$ cat config.mk
export PLATFORM = ihp-sg13g2
export DESIGN_NAME = apb3_slot_sequencer_flat
export DESIGN_NICKNAME = d
export VERILOG_FILES = /design/src/rtl/apb3_slot_sequencer_if.sv /design/src/rtl/apb3_slot_sequencer.sv /design/src/flat_wrapper.sv
export SDC_FILE = /design/constraint.sdc
export NUM_CORES = 1
export LEC_CHECK = 0
export BUFFER_PORTS_ARGS = -buffer_cell sg13g2_buf_2
export CAP_MARGIN = 5
export CORE_MARGIN = 25
export CORE_UTILIZATION = 25
export CTS_CLUSTER_SIZE = 4
export DETAILED_ROUTE_END_ITERATION = 8
export HOLD_SLACK_MARGIN = 0.03
export PLACE_DENSITY = 0.45
export SETUP_SLACK_MARGIN = 0.02
export SLEW_MARGIN = 40
export SYNTH_ARGS = -nofsm -noshare
export SYNTH_HDL_FRONTEND = slang
export SYNTH_SLANG_ARGS = --single-unit
$ cat constraint.sdc
create_clock -name PCLK -period 1.47 [get_ports PCLK]
set_input_delay 0.0735 -clock PCLK [delete_from_list [all_inputs] [get_ports PCLK]]
set_output_delay 0.0735 -clock PCLK [all_outputs]
set_load 0.02 [all_outputs]
$ cat src/rtl/apb3_slot_sequencer_if.sv
// Request/response and APB3 slot-bus signals of the slot sequencer.
// The master modport is the sequencer's view; the slave modport is the requester and slot fabric view.
interface apb3_slot_sequencer_if #(
    parameter int ADDR_W = 32
);
    logic              req_valid;
    logic              req_ready;
    logic [ADDR_W-1:0] req_addr;
    logic              req_write;
    logic [31:0]       req_wdata;
    logic              rsp_valid;
    logic [31:0]       rsp_rdata;
    logic              rsp_err;
    logic [16:0]       PSELS;
    logic [ADDR_W-1:0] PADDR;
    logic              PWRITE;
    logic              PENABLE;
    logic [31:0]       PWDATA;
    logic              PREADY;
    logic              PSLVERR;
    logic [31:0]       PRDATA;

    modport master (
        input  req_valid, req_addr, req_write, req_wdata, PREADY, PSLVERR, PRDATA,
        output req_ready, rsp_valid, rsp_rdata, rsp_err, PSELS, PADDR, PWRITE, PENABLE, PWDATA
    );

    modport slave (
        output req_valid, req_addr, req_write, req_wdata, PREADY, PSLVERR, PRDATA,
        input  req_ready, rsp_valid, rsp_rdata, rsp_err, PSELS, PADDR, PWRITE, PENABLE, PWDATA
    );
endinterface

$ cat src/rtl/apb3_slot_sequencer.sv
// Single-master APB3 sequencer driving a 17-slot bus; one request in flight, one-cycle response strobe.
// Define APB3_SEQ_TIMEOUT_EN to abort ACCESS phases that wait TIMEOUT_CYC cycles without PREADY.
module apb3_slot_sequencer #(
    parameter int ADDR_W      = 32,
    parameter int SLOT_LSB    = 24,
    parameter int TIMEOUT_CYC = 256
) (
    input logic                  PCLK,
    input logic                  PRESETN,
    apb3_slot_sequencer_if.master bus
);
    typedef enum logic [1:0] {IDLE, SETUP, ACCESS, RESP} state_t;

    if (SLOT_LSB + 4 >= ADDR_W || TIMEOUT_CYC < 1 || TIMEOUT_CYC > 65535) begin : g_param_check
        $error("apb3_slot_sequencer: illegal SLOT_LSB/ADDR_W/TIMEOUT_CYC combination");
    end

    state_t            state_q;
    logic [ADDR_W-1:0] paddr_q;
    logic              pwrite_q;
    logic [31:0]       pwdata_q;
    logic [16:0]       psels_q;
    logic              penable_q;
    logic              rsp_valid_q;
    logic [31:0]       rsp_rdata_q;
    logic              rsp_err_q;
`ifdef APB3_SEQ_TIMEOUT_EN
    localparam logic [15:0] TO_LAST = 16'(TIMEOUT_CYC - 1);
    logic [15:0]       cnt_q;
`endif

    logic [4:0]  slot_d;
    logic [16:0] psels_d;

    // Slots 17..31 decode to an all-zero select and are reported as decode errors.
    always_comb begin
        slot_d  = bus.req_addr[SLOT_LSB +: 5];
        psels_d = '0;
        for (int i = 0; i < 17; i++) begin
            psels_d[i] = (slot_d == 5'(i));
        end
    end

    always_ff @(posedge PCLK) begin
        if (!PRESETN) begin
            state_q     <= IDLE;
            paddr_q     <= '0;
            pwrite_q    <= 1'b0;
            pwdata_q    <= '0;
            psels_q     <= '0;
            penable_q   <= 1'b0;
            rsp_valid_q <= 1'b0;
            rsp_rdata_q <= '0;
            rsp_err_q   <= 1'b0;
`ifdef APB3_SEQ_TIMEOUT_EN
            cnt_q       <= '0;
`endif
        end else begin
            rsp_valid_q <= 1'b0;
            unique case (state_q)
                IDLE: begin
                    if (bus.req_valid) begin
                        paddr_q  <= bus.req_addr;
                        pwrite_q <= bus.req_write;
                        pwdata_q <= bus.req_wdata;
                        if (slot_d <= 5'd16) begin
                            psels_q <= psels_d;
                            state_q <= SETUP;
                        end else begin
                            rsp_valid_q <= 1'b1;
                            rsp_err_q   <= 1'b1;
                            rsp_rdata_q <= '0;
                            state_q     <= RESP;
                        end
                    end
                end
                SETUP: begin
                    penable_q <= 1'b1;
`ifdef APB3_SEQ_TIMEOUT_EN
                    cnt_q     <= '0;
`endif
                    state_q   <= ACCESS;
                end
                ACCESS: begin
                    // A ready slave wins over a timeout expiring in the same cycle.
                    if (bus.PREADY) begin
                        rsp_valid_q <= 1'b1;
                        rsp_err_q   <= bus.PSLVERR;
                        rsp_rdata_q <= pwrite_q ? 32'd0 : bus.PRDATA;
                        psels_q     <= '0;
                        penable_q   <= 1'b0;
                        state_q     <= RESP;
                    end
`ifdef APB3_SEQ_TIMEOUT_EN
                    else if (cnt_q == TO_LAST) begin
                        rsp_valid_q <= 1'b1;
                        rsp_err_q   <= 1'b1;
                        rsp_rdata_q <= '0;
                        psels_q     <= '0;
                        penable_q   <= 1'b0;
                        state_q     <= RESP;
                    end else begin
                        cnt_q <= cnt_q + 16'd1;
                    end
`endif
                end
                RESP: begin
                    state_q <= IDLE;
                end
                default: begin
                    state_q <= IDLE;
                end
            endcase
        end
    end

    assign bus.req_ready = (state_q == IDLE);
    assign bus.rsp_valid = rsp_valid_q;
    assign bus.rsp_rdata = rsp_rdata_q;
    assign bus.rsp_err   = rsp_err_q;
    assign bus.PSELS     = psels_q;
    assign bus.PADDR     = paddr_q;
    assign bus.PWRITE    = pwrite_q;
    assign bus.PENABLE   = penable_q;
    assign bus.PWDATA    = pwdata_q;
endmodule

$ cat src/flat_wrapper.sv
// flat-port wrapper written by rule: the top's interface ports become plain ports
module apb3_slot_sequencer_flat 
#(
    parameter int ADDR_W      = 32,
    parameter int SLOT_LSB    = 24,
    parameter int TIMEOUT_CYC = 256
)
  (PCLK, PRESETN, bus_req_valid, bus_req_addr, bus_req_write, bus_req_wdata, bus_PREADY, bus_PSLVERR, bus_PRDATA, bus_req_ready, bus_rsp_valid, bus_rsp_rdata, bus_rsp_err, bus_PSELS, bus_PADDR, bus_PWRITE, bus_PENABLE, bus_PWDATA);
  apb3_slot_sequencer_if #(.ADDR_W(ADDR_W)) bus_i ();
  input logic PCLK;
  input logic PRESETN;
  input wire logic [$bits(bus_i.req_valid)-1:0] bus_req_valid;
  input wire logic [$bits(bus_i.req_addr)-1:0] bus_req_addr;
  input wire logic [$bits(bus_i.req_write)-1:0] bus_req_write;
  input wire logic [$bits(bus_i.req_wdata)-1:0] bus_req_wdata;
  input wire logic [$bits(bus_i.PREADY)-1:0] bus_PREADY;
  input wire logic [$bits(bus_i.PSLVERR)-1:0] bus_PSLVERR;
  input wire logic [$bits(bus_i.PRDATA)-1:0] bus_PRDATA;
  output wire logic [$bits(bus_i.req_ready)-1:0] bus_req_ready;
  output wire logic [$bits(bus_i.rsp_valid)-1:0] bus_rsp_valid;
  output wire logic [$bits(bus_i.rsp_rdata)-1:0] bus_rsp_rdata;
  output wire logic [$bits(bus_i.rsp_err)-1:0] bus_rsp_err;
  output wire logic [$bits(bus_i.PSELS)-1:0] bus_PSELS;
  output wire logic [$bits(bus_i.PADDR)-1:0] bus_PADDR;
  output wire logic [$bits(bus_i.PWRITE)-1:0] bus_PWRITE;
  output wire logic [$bits(bus_i.PENABLE)-1:0] bus_PENABLE;
  output wire logic [$bits(bus_i.PWDATA)-1:0] bus_PWDATA;
  assign bus_i.req_valid = bus_req_valid;
  assign bus_i.req_addr = bus_req_addr;
  assign bus_i.req_write = bus_req_write;
  assign bus_i.req_wdata = bus_req_wdata;
  assign bus_i.PREADY = bus_PREADY;
  assign bus_i.PSLVERR = bus_PSLVERR;
  assign bus_i.PRDATA = bus_PRDATA;
  assign bus_req_ready = bus_i.req_ready;
  assign bus_rsp_valid = bus_i.rsp_valid;
  assign bus_rsp_rdata = bus_i.rsp_rdata;
  assign bus_rsp_err = bus_i.rsp_err;
  assign bus_PSELS = bus_i.PSELS;
  assign bus_PADDR = bus_i.PADDR;
  assign bus_PWRITE = bus_i.PWRITE;
  assign bus_PENABLE = bus_i.PENABLE;
  assign bus_PWDATA = bus_i.PWDATA;
  apb3_slot_sequencer #(.ADDR_W(ADDR_W), .SLOT_LSB(SLOT_LSB), .TIMEOUT_CYC(TIMEOUT_CYC)) u_core (.PCLK(PCLK), .PRESETN(PRESETN), .bus(bus_i));
endmodule
# Word level (Yosys, flattened, before mapping)
# Index checks and enable logic that the tools add are counted.
word_totals:
  ff_bits: 119
  latchBits: 0
  mem_bits_rw: 0
  rom_bits: 0
  inputBits: 102
  out_inout_bits: 118
  wordCells: 65
  memories: 0
op_classes:
  n_addsub: 0
  n_mul: 0
  div: 0
  magnitude_cmp: 1
  n_eq_ne: 23
  shifts: 0
  muxes: 23
  bitwise_logic: 0
  n_reduce_logical: 9
ops:
  columns: ["operator", "count"]
  rows:
  - ["$mux W32", 4]
  - ["$pmux W32 S2", 1]
  - ["$mux W17", 3]
  - ["$eq A5 B4 Y1 const B", 8]
  - ["$pmux W17 S2", 1]
  - ["$eq A5 B3 Y1 const B", 4]
  - ["$eq A5 B2 Y1 const B", 2]
  - ["$pmux W2 S4", 1]
  - ["$reduce_and A4 Y1", 2]
  - ["$mux W1", 7]
  - ["$mux W2", 3]
  - ["$ne A2 B2 Y1 const B", 3]
  - ["$pmux W1 S2", 3]
  - ["$reduce_and A2 Y1", 3]
  - ["$eq A5 B1 Y1 const B", 1]
  - ["$eq A5 B5 Y1 const B", 1]
  - ["$le A5 B5 Y1 const B", 1]
  - ["$logic_not A5 Y1", 1]
  - ["$eq A2 B2 Y1 const B", 2]
  - ["$reduce_bool A2 Y1", 2]
  - ["$eq A2 B1 Y1 const B", 1]
  - ["$logic_not A2 Y1", 1]
  - ["$ne A2 B1 Y1 const B", 1]

# Depth between registers and ports, before layout
# Gate-level depths: netlist of the first run.
depth:
  word_depth: 4
  depth_mapped: 8
  ltp_nobuf: 4

# Worst setup path after synthesis of the first run
# Ideal clock, no wire load.
synth_timing:
  kind: "register to register"
  startpoint: "reg u_core.state_q[1]"
  endpoint: "reg u_core.pwdata_q[10] (netlist: u_core.bus.PWDATA[10])"
  setup_time_ps: 117
  arrival_ps: 918
  t_required_ps: 1353
  path_slack_ps: 435
  stages_incl_launch_ff: 9
  synth_period_minus_slack_ps: 1035
  cell_sequence: "dfrbpq_1 > buf_4 > nand2b_1 > nor2_1 > buf_2 > buf_8 > buf_4 > mux2_1 > and2_1"
synth_between:
  elab_chain_cells: 2
synth_lines:
  columns: ["item", "line_no", "rtl"]
  rows:
  - ["start: declaration", "apb3_slot_sequencer.sv:18", "state_t state_q;"]
  - ["start signal: assignment", "apb3_slot_sequencer.sv:46", "state_q <= IDLE;"]
  - ["start signal: assignment", "apb3_slot_sequencer.sv:68", "state_q <= SETUP;"]
  - ["start signal: assignment", "apb3_slot_sequencer.sv:73", "state_q <= RESP;"]
  - ["$logic_not A2 Y1", "apb3_slot_sequencer.sv:60", "unique case (state_q)"]
  - ["$reduce_and A2 Y1 (no source line)", null, null]
  - ["end signal: assignment", "apb3_slot_sequencer.sv:65", "pwdata_q <= bus.req_wdata;"]
  - ["end: declaration", "apb3_slot_sequencer.sv:21", "logic [31:0] pwdata_q;"]
# Every way passes these cells.
# A chain may end at the register's enable or synchronous reset.

# Worst setup path in the final report of the first run
layout_timing:
  startpoint: "reg u_core.state_q[1]"
  endpoint: "reg u_core.rsp_valid_q (netlist: u_core.bus.rsp_valid)"
layout_between:
  elab_chain_cells: 2
layout_lines:
  columns: ["item", "line_no", "rtl"]
  rows:
  - ["$eq A2 B2 Y1 / $logic_not A2 Y1 (equally long branches)", "apb3_slot_sequencer.sv:60", null]
  - ["$pmux W1 S2 (*)", "apb3_slot_sequencer.sv:60", null]
  - ["end signal: assignment", "apb3_slot_sequencer.sv:52", "rsp_valid_q <= 1'b0;"]
  - ["end signal: assignment", "apb3_slot_sequencer.sv:59", "rsp_valid_q <= 1'b0;"]
  - ["end signal: assignment", "apb3_slot_sequencer.sv:70", "rsp_valid_q <= 1'b1;"]
  - ["end: declaration", "apb3_slot_sequencer.sv:24", "logic rsp_valid_q;"]
# Every way passes the cells marked *; elsewhere a longest branch is shown, timed or not.

==> results.json, run 1 <==
{
  "fp.dieArea_sq_um": 64100,
  "synthesis.instances": 475,
  "path_depth": 6,
  "antenna_found_initial": 0,
  "drv_fanout": 1,
  "grt_usage": 0.0542,
  "switchingPower_mw": 1.81,
  "peakVddDrop_mv": 13.6,
  "final_cell_mix": "buf_2 (227), and2_1 (144), dfrbpq_1 (119), tiehi (119), mux2_1 (111)",
  "fill_cells": 2544,
  "outcome": "finished, violations left",
  "switching_share": 0.177,
  "die-width_um": 253,
  "final_common_cell": "buf_2",
  "ant_nets": 0,
  "yosysSeqAreaShare": 0.565,
  "yosysTopAreaCellShare": 0.565,
  "io_pins": 220,
  "worst_slew_pin_slew_ns": 0.273,
  "cp_top_family": "buffers and inverters",
  "grt_max_degree": 17,
  "r2r_start": "u_core.state_q[1]",
  "syn_area_sq_um": 10300,
  "yosysTopAreaCell": "dfrbpq_1",
  "port_buffers": 219,
  "routedWlPerCell_um": 26.6,
  "grt_pass1_wl_um": 38500,
  "final_hold_viol_count": 0,
  "worstSetupStartpoint": "u_core.state_q[1]",
  "worstPathBufferInverterCount": 2,
  "cts_tree": "built",
  "worstPathCellList": "nand2b_1 -> nor2_1 -> buf_2 -> a22oi_1 -> nor2_1 -> dlygate4sd3_1",
  "drtIter0Drc": 99,
  "slew-limit-headroom": 0.891,
  "hold_class": "reg -> reg",
  "place_ws_ns": 0.00737,
  "r2r_setup_slack_ns": 0.20,
  "start_util": 0.254,
  "whs_ns": 0.292,
  "seq_power_share": 0.452,
  "floorplan.core_area_sq_um": 40600,
  "die_h_um": 253,
  "rows": 53,
  "internal_power_mw": 8.46,
  "finalCritPeriodShare": 0.863,
  "tns_ns": 0,
  "worstPathMaxFanout": 8,
  "cp-endpoint": "u_core.bus.rsp_valid",
  "fin_worst_skew_ns": 0.00423,
  "crit_type": "reg -> reg",
  "crit_path_top_delay_cell": "dlygate4sd3_1",
  "start_kind": "flop",
  "grt_pass1_vias": 5128,
  "setup_viol": 0,
  "fin_nets": 1084,
  "power.leakage_nw": 1640,
  "synth_cell_types": 26,
  "cts_sinks": 119,
  "insertion_delay_ns": 0.36,
  "r2r_end": "u_core.bus.rsp_valid",
  "final_util": 0.400,
  "avgSynthCellArea_sq_um": 21.7,
  "drc": 0,
  "clockBufferDepth": 3,
  "vias": 4437,
  "fmax_mhz": 788,
  "yosys_register_bits": 119,
  "cpMostUsedCell": "nor2_1",
  "ff2ff_path_depth": 6,
  "critical_path.max_stage_delay_ns": 0.36,
  "rsz0062_at_grt": "false",
  "setup.worst_path.end_class": "flop",
  "finalMaxSlewViolations": 0,
  "overflow": 0,
  "min_period_ns": 1.27,
  "power.share.clock": 0.442,
  "antenna_cells": 0,
  "area_growth_pct": 57.5,
  "numCtsBuffers": 49,
  "gp_congestion": 0.548,
  "taps": 0,
  "routed_wl_um": 26300,
  "clk_pin_slew_ns": 0.03,
  "yosysWarnings": 1,
  "dr.pass1.iters": 4,
  "drive_gt1_frac": 0.286,
  "synth_area_leaders": "dfrbpq_1 (56%), mux2_1 (20%), and2_1 (13%), buf_16 (2.2%), buf_8 (1.4%)",
  "drv_cap": 0,
  "powerDensity_nw_per_um2": 633,
  "viasPerCell": 4.49,
  "cp.required_ns": 1.72,
  "violations": "max-fanout violations",
  "layout_setup_ws_ns": 0.202,
  "dp_hpwl_um": 20400,
  "cts-resized-gates": 0,
  "p_comb_frac": 0.105,
  "cts_max_level": 5,
  "root_buffer": "buf_8",
  "worst_ep_arrival_time_ns": 1.52
}
synthesized netlist by cell type:
cell type and number:
nand4_1 4, buf_2 9, nor3_1 3, inv_1 6, and3_1 1, dfrbpq_1 119
buf_4 3, nor4_1 3, buf_16 5, mux2_2 1, nor3_2 1, o21ai_1 6
nor4_2 1, a21oi_2 1, a22oi_1 1, nand2_1 8, buf_8 6, mux2_1 111
tiehi 1, nor2b_1 3, nand2b_1 7, a21oi_1 3, nor2_1 14, nand3_1 1
and2_1 144, buf_1 13
metal layers:
metal   share of wire  vias to the layer above  GRT usage  routed length, um
Metal1              -                     2572          -                  -
Metal2           0.53                     1853      0.128              13900
Metal3           0.46                       12     0.0921              12200
Metal4         0.0048                        0          0                127
Metal5              0                        -          0                  0
cells by family after synthesis:
family	synth area share
other cells	0.000703
mux	0.197
compound gates	0.0104
buf+inv	0.0601
simple gates	0.167
flops	0.565
power by group through the flow:
stage / logic [mW] / registers [mW] / clock network (mW)
floorplan: 0.571 / 4.76 / 0
global placement: 0.916 / 4.69 / 0
detailed placement: 0.914 / 4.69 / 0
CTS: 1.10 / 4.65 / 4.67
global route: 1.18 / 4.66 / 4.85
finish: 1.08 / 4.65 / 4.54
sequential cells by signal, indices dropped and copies added, names as in the netlist:
name,count
u_core.bus.PADDR,32
u_core.bus.PENABLE,1
u_core.bus.PSELS,17
u_core.bus.PWDATA,32
u_core.bus.PWRITE,1
u_core.bus.rsp_err,1
u_core.bus.rsp_rdata,32
u_core.bus.rsp_valid,1
u_core.state_q,2
layout make-up:
class	count	area (sq um)	area share
flip-flops and latches	119	5830	0.359
repair buffers	374	4110	0.253
multi-input cells	313	3860	0.238
clock buffers	49	1500	0.0926
tie cells	119	864	0.0531
clock inverters	9	49.0	0.00301
inverters	6	32.7	0.00201
worst min path at each step:
stage	start	end	slack (ns)	cells after the start
6_report	u_core.bus.PENABLE	u_core.bus.PENABLE	0.29	2
5_1_grt	bus_req_addr[28]	u_core.bus.PSELS[16]	0.30	4
4_1_cts	bus_req_addr[28]	u_core.bus.PSELS[16]	0.29	4
3_5_place_dp	u_core.bus.PENABLE	u_core.bus.PENABLE	0.28	2
3_3_place_gp	u_core.bus.PENABLE	u_core.bus.PENABLE	0.28	2
2_1_floorplan	bus_req_addr[28]	u_core.bus.PSELS[16]	0.17	2
worst register-to-register path, delay by kind of cell, from the launching register on:
| family | cells | stage delay [ns] |
|---|---|---|
| AND/OR/NAND/NOR | 3 | 0.29 |
| flip-flops | 1 | 0.22 |
| AO/OA/AOI/OAI | 1 | 0.09 |
| buffers and inverters | 2 | 0.53 |
timing repair:
item | 4_1_cts | 5_1_grt
setup buffers | 1 | 0
endpoints found under the setup margin | 16 | 0
hold endpoints to repair | 109 | 0
hold buffers | 104 | 0
metrics by stage:
stage	area, sq um	cells	power (mW)
2_1_floorplan	11200	593	5.33
4_1_cts	16200	989	10.4
5_1_grt	16200	989	10.7
3_3_place_gp	13000	826	5.60
3_5_place_dp	13000	826	5.60
6_report	16200	989	10.3
(Power assumes the default switching activity.)
==> run 2: changes to the inputs <==
- BUFFER_PORTS_ARGS: -buffer_cell sg13g2_buf_2 -> not set
- DONT_BUFFER_PORTS: not set -> 1
- PLACE_DENSITY: 0.45 -> 0.39
- RECOVER_POWER: not set -> 25
==> results.json, run 2 (synthesis results as in run 1) <==
{
  "violations": "negative hold slack, max-fanout violations",
  "numCtsBuffers": 49,
  "dp_hpwl_um": 18200,
  "final_common_cell": "and2_1",
  "port_buffers": 0,
  "drv_cap": 0,
  "crit_type": "in -> reg",
  "fill_cells": 2531,
  "antenna_cells": 0,
  "dr.pass1.iters": 4,
  "wl_metal2_um": 14100,
  "worstPathMaxFanout": 8,
  "hold_class": "in -> reg",
  "area_growth_pct": 40.7,
  "gp_congestion": 0.568,
  "slew-limit-headroom": 0.890,
  "setup.worst_path.end_class": "flop",
  "p_comb_frac": 0.078,
  "fp.dieArea_sq_um": 64100,
  "switchingPower_mw": 1.73,
  "clk_pin_slew_ns": 0.02,
  "peakVddDrop_mv": 15.5,
  "rows": 53,
  "grt_max_degree": 121,
  "fin_worst_skew_ns": 0.00540,
  "grt_usage": 0.0500,
  "worst_ep_arrival_time_ns": 1.55,
  "powerDensity_nw_per_um2": 693,
  "critical_path.max_stage_delay_ns": 0.48,
  "root_buffer": "buf_8",
  "internal_power_mw": 8.34,
  "fmax_mhz": 764,
  "cts_max_level": 5,
  "crit_path_top_delay_cell": "dlygate4sd3_1",
  "cp.required_ns": 1.71,
  "setup_viol": 0,
  "dr_wl_metal3_um": 10800,
  "multi_input_area_sq_um": 3860,
  "drive_gt1_frac": 0.0855,
  "routedWlPerCell_um": 32.6,
  "die-width_um": 253,
  "whs_ns": -0.0596,
  "start_kind": "input port",
  "fin_nets": 867,
  "overflow": 0,
  "vias": 3899,
  "grt_pass1_vias": 4256,
  "taps": 0,
  "worstPathCellList": "dlygate4sd3_1 -> nor4_2 -> buf_2 -> o21ai_1 -> a21oi_2 -> buf_1 -> mux2_1",
  "viasPerCell": 5.05,
  "power.share.clock": 0.447,
  "routed_wl_um": 25100,
  "die_h_um": 253,
  "min_period_ns": 1.31,
  "finalMaxSlewViolations": 0,
  "final_cell_mix": "and2_1 (144), dlygate4sd3_1 (123), dfrbpq_1 (119), tiehi (119), mux2_1 (111)",
  "floorplan.core_area_sq_um": 40600,
  "antenna_found_initial": 0,
  "grt_pass1_wl_um": 35200,
  "final_util": 0.358,
  "io_pins": 220,
  "switching_share": 0.171,
  "cts_sinks": 119,
  "seq_power_share": 0.475,
  "worst_slew_pin_slew_ns": 0.275,
  "outcome": "finished, violations left",
  "ant_nets": 0,
  "cts_tree": "built",
  "final_hold_viol_count": 29,
  "dr_wl_metal4_um": 226,
  "drv_fanout": 2,
  "ff_latch_area_sq_um": 5830,
  "drtIter0Drc": 142,
  "finalCritPeriodShare": 0.890,
  "power.leakage_nw": 1750,
  "drc": 0,
  "insertion_delay_ns": 0.36,
  "tns_ns": 0,
  "clockBufferDepth": 3,
  "rsz0062_at_grt": "false",
  "start_util": 0.254
}
run 2: stage by stage:
stage	hold WS [ns]	total power [mW]	setup WS (ns)	cell area, sq um	instances
final	-0.0596	10.1	0.161	14500	772
after global routing	0.0277	10.5	0.0360	14500	772
after CTS	-0.179	10.1	0.0694	13900	734
after detailed placement	0.196	5.39	0.109	10900	589
after global placement	0.188	5.38	0.179	10900	588
after floorplan	0.174	5.33	0.435	11200	593
run 2: routing by layer:
layer / GRT usage / part of all wire / vias to the layer above
Metal1: - / - / 2139
Metal2: 0.123 / 0.56 / 1742
Metal3: 0.0803 / 0.43 / 18
Metal4: 0.000796 / 0.0090 / 0
Metal5: 0 / 0 / -
run 2: layout make-up:
class | instances | area share
multi-input cells | 313 | 0.266
clock inverters | 9 | 0.00337
inverters | 6 | 0.00225
clock buffers | 49 | 0.104
tie cells | 119 | 0.0595
repair buffers | 157 | 0.163
flip-flops and latches | 119 | 0.402
run 2: worst max-delay path, delay by kind of cell:
family,cells,cell delay [ns]
buffers and inverters,3,0.82
AO/OA/AOI/OAI,2,0.31
multiplexers,1,0.19
AND/OR/NAND/NOR,1,0.16
run 2: power by group through the flow:
stage                     combinational (mW)  sequential (mW)  clock [mW]
final                                  0.786             4.78        4.50
after global routing                   0.861             4.80        4.79
after CTS                              0.706             4.79        4.61
after detailed placement               0.562             4.82           0
after global placement                 0.555             4.82           0
after floorplan                        0.571             4.76           0
run 2: path summary, 6_finish.rpt:
kind	cells past startpoint	slack [ns]	to	from
worst max-delay path	7	0.16	u_core.bus.PSELS[2]	bus_req_addr[25]
worst min-delay path	2	-0.06	u_core.bus.rsp_rdata[12]	PRESETN
worst max register to register	7	0.16	u_core.bus.rsp_rdata[29]	u_core.state_q[0]
worst min register to register	2	0.37	u_core.bus.PSELS[16]	u_core.bus.PSELS[16]
run 2: timing repair:
action | in CTS | in global routing
setup buffers | 0 | 1
hold buffers | 87 | 37
gates resized for setup | 0 | 2
setup endpoints to repair | 0 | 14
hold endpoints to repair | 119 | 63
==> run 3: changes to the inputs <==
- ABC_AREA: not set -> 1
==> results.json, run 3 <==
{
  "synth_ff_type": "dfrbpq_1",
  "syn_area_sq_um": 10000,
  "cts_max_level": 5,
  "vias": 4941,
  "grt_max_degree": 117,
  "peakVddDrop_mv": 8.57,
  "cts_tree": "built",
  "grt_use_metal4": 0,
  "routed_wl_um": 27300,
  "drc": 0,
  "start_util": 0.255,
  "root_buffer": "buf_8",
  "clk_pin_slew_ns": 0.03,
  "fin_nets": 1053,
  "grt_usage": 0.0574,
  "die-width_um": 250,
  "fmax_mhz": 701,
  "cts_sinks": 119,
  "hold_path_end": "u_core.bus.PADDR[19]",
  "r2r_end": "u_core.bus.PSELS[0]",
  "yosys_register_bits": 119,
  "power.leakage_nw": 1640,
  "floorplan.core_area_sq_um": 39200,
  "synth_area_leaders": "dfrbpq_1 (58%), a21oi_1 (7.2%), nor2_1 (6.9%), nand2_1 (6.6%), o21ai_1 (6.2%)",
  "rsz0062_at_grt": "true",
  "synth_top_cells_by_count": "dfrbpq_1 (119), nor2_1 (96), nand2_1 (91), a21oi_1 (80), inv_1 (75)",
  "fp.dieArea_sq_um": 62600,
  "postCtsSetupBuffers": 0,
  "min_period_ns": 1.43,
  "grt_pass1_vias": 5153,
  "drive_gt1_frac": 0.0731,
  "synthesis.instances": 642,
  "fill_cells": 2512,
  "taps": 0,
  "metal3_usage": 0.0963,
  "overflow": 0,
  "drv_cap": 0,
  "avgSynthCellArea_sq_um": 15.6,
  "final_util": 0.373,
  "power_mw": 10.7,
  "yosysWarnings": 1,
  "drv_fanout": 2,
  "whs_path_depth": 3,
  "yosysTopAreaCellShare": 0.581,
  "dr.pass1.iters": 4,
  "stdcell_area_sq_um": 14600,
  "area_growth_pct": 46.0,
  "worstPathCellList": "nor2_2 -> buf_1 -> nand3_1 -> buf_1 -> nand3_1 -> nand2_1 -> dlygate4sd3_1 -> nor2_1",
  "worst_slew_pin_slew_ns": 0.288,
  "io_pins": 220,
  "numCtsBuffers": 49,
  "grt_util_metal2": 0.137,
  "tns_ns": 0,
  "critical_path.max_stage_delay_ns": 0.38,
  "final_cell_mix": "dlygate4sd3_1 (134), dfrbpq_1 (119), tiehi (119)",
  "worst_ep_arrival_time_ns": 1.67,
  "start_kind": "flop",
  "setup.worst_path.end_class": "flop",
  "final_common_cell": "dlygate4sd3_1",
  "placed_area_sq_um": 10800,
  "crit_type": "reg -> reg",
  "crit_path_top_delay_cell": "dlygate4sd3_1",
  "viasPerCell": 5.16,
  "powerDensity_nw_per_um2": 732,
  "routedWlPerCell_um": 28.5,
  "yosysMostFrequentCell": "dfrbpq_1",
  "cp.required_ns": 1.71,
  "yosysTopAreaCell": "dfrbpq_1",
  "worstPathMaxFanout": 6,
  "outcome": "finished, violations left",
  "r2r_setup_slack_ns": 0.04,
  "synth_cell_types": 19,
  "violations": "max-fanout violations",
  "fin_worst_skew_ns": 0.00734,
  "ant_nets": 0,
  "drtIter0Drc": 170,
  "setup_viol": 0,
  "clockBufferDepth": 3,
  "hold_class": "in -> reg",
  "yosysSeqAreaShare": 0.581,
  "grt.busiest_layer": "Metal2",
  "antenna_cells": 0,
  "r2r_start": "u_core.state_q[0]",
  "insertion_delay_ns": 0.37,
  "gp_congestion": 0.567,
  "port_buffers": 0,
  "ff2ff_path_depth": 8,
  "rows": 52,
  "final_hold_viol_count": 0,
  "antenna_found_initial": 0,
  "dp_hpwl_um": 20600,
  "slew-limit-headroom": 0.885,
  "finalMaxSlewViolations": 0,
  "die_h_um": 250,
  "grt_pass1_wl_um": 39600,
  "finalCritPeriodShare": 0.970,
  "hp-start": "bus_req_valid"
}
==> run 3: how the worst max path moves through the flow <==
stage	startpoint	endpoint	slack, ns	depth (start not counted)
floorplan	u_core.state_q[0]	u_core.bus.rsp_rdata[10]	0.45	9
global placement	u_core.state_q[0]	u_core.bus.rsp_rdata[17]	0.28	9
detailed placement	u_core.state_q[0]	u_core.bus.rsp_rdata[19]	0.20	9
CTS	u_core.state_q[1]	u_core.bus.PSELS[0]	0.04	9
global route	u_core.state_q[0]	u_core.bus.PWDATA[25]	-0.04	7
finish	u_core.state_q[0]	u_core.bus.PSELS[0]	0.04	8
==> run 3: per-stage QoR <==
stage,setup slack [ns],instances,hold slack [ns]
5_1_grt,-0.0445,958,0.0467
2_1_floorplan,0.454,760,0.183
4_1_cts,0.0436,946,-0.172
3_5_place_dp,0.202,765,0.204
6_report,0.0443,958,0.0446
3_3_place_gp,0.275,765,0.209
==> run 3: timing repair <==
action | in CTS | in global routing
hold buffers | 123 | 12
resized for setup | 0 | 3
hold endpoints to repair | 119 | 84
endpoints found under the setup margin | 0 | 17
==> run 3: cells by family after synthesis <==
logic type	count (synthesis)	share of synthesized area
flops	119	0.581
simple gates	253	0.201
other cells	1	0.000724
compound gates	149	0.135
buf+inv	120	0.0823
==> run 3: layout make-up <==
cell class,count,area [sq um],share of cell area
Clock buffer,49,1500,0.103
Clock inverter,9,49.0,0.00335
Multi-Input combinational cell,402,3360,0.230
Sequential cell,119,5830,0.398
Tie cell,119,864,0.0590
Inverter,75,410,0.0280
Timing Repair Buffer,185,2610,0.179
==> run 3: metal layers <==
layer	part of all wire	up-vias	wire length [um]
Metal1	-	2651	-
Metal4	0.011	0	308
Metal5	0	-	0
Metal2	0.53	2235	14500
Metal3	0.46	55	12500
==> run 3: power by group <==
| group | total [mW] | internal, mW | switching [mW] |
|---|---|---|---|
| clock | 4.55 | 3.24 | 1.31 |
| combinational | 0.950 | 0.460 | 0.491 |
| sequential | 5.21 | 4.83 | 0.379 |
| total | 10.7 | 8.52 | 2.18 |
==> run 3: worst max-delay path, delay by kind of cell, from the launching register on <==
kind          cells  cell delay, ns
simple gates      5            0.39
buf+inv           3            0.72
flops             1            0.21
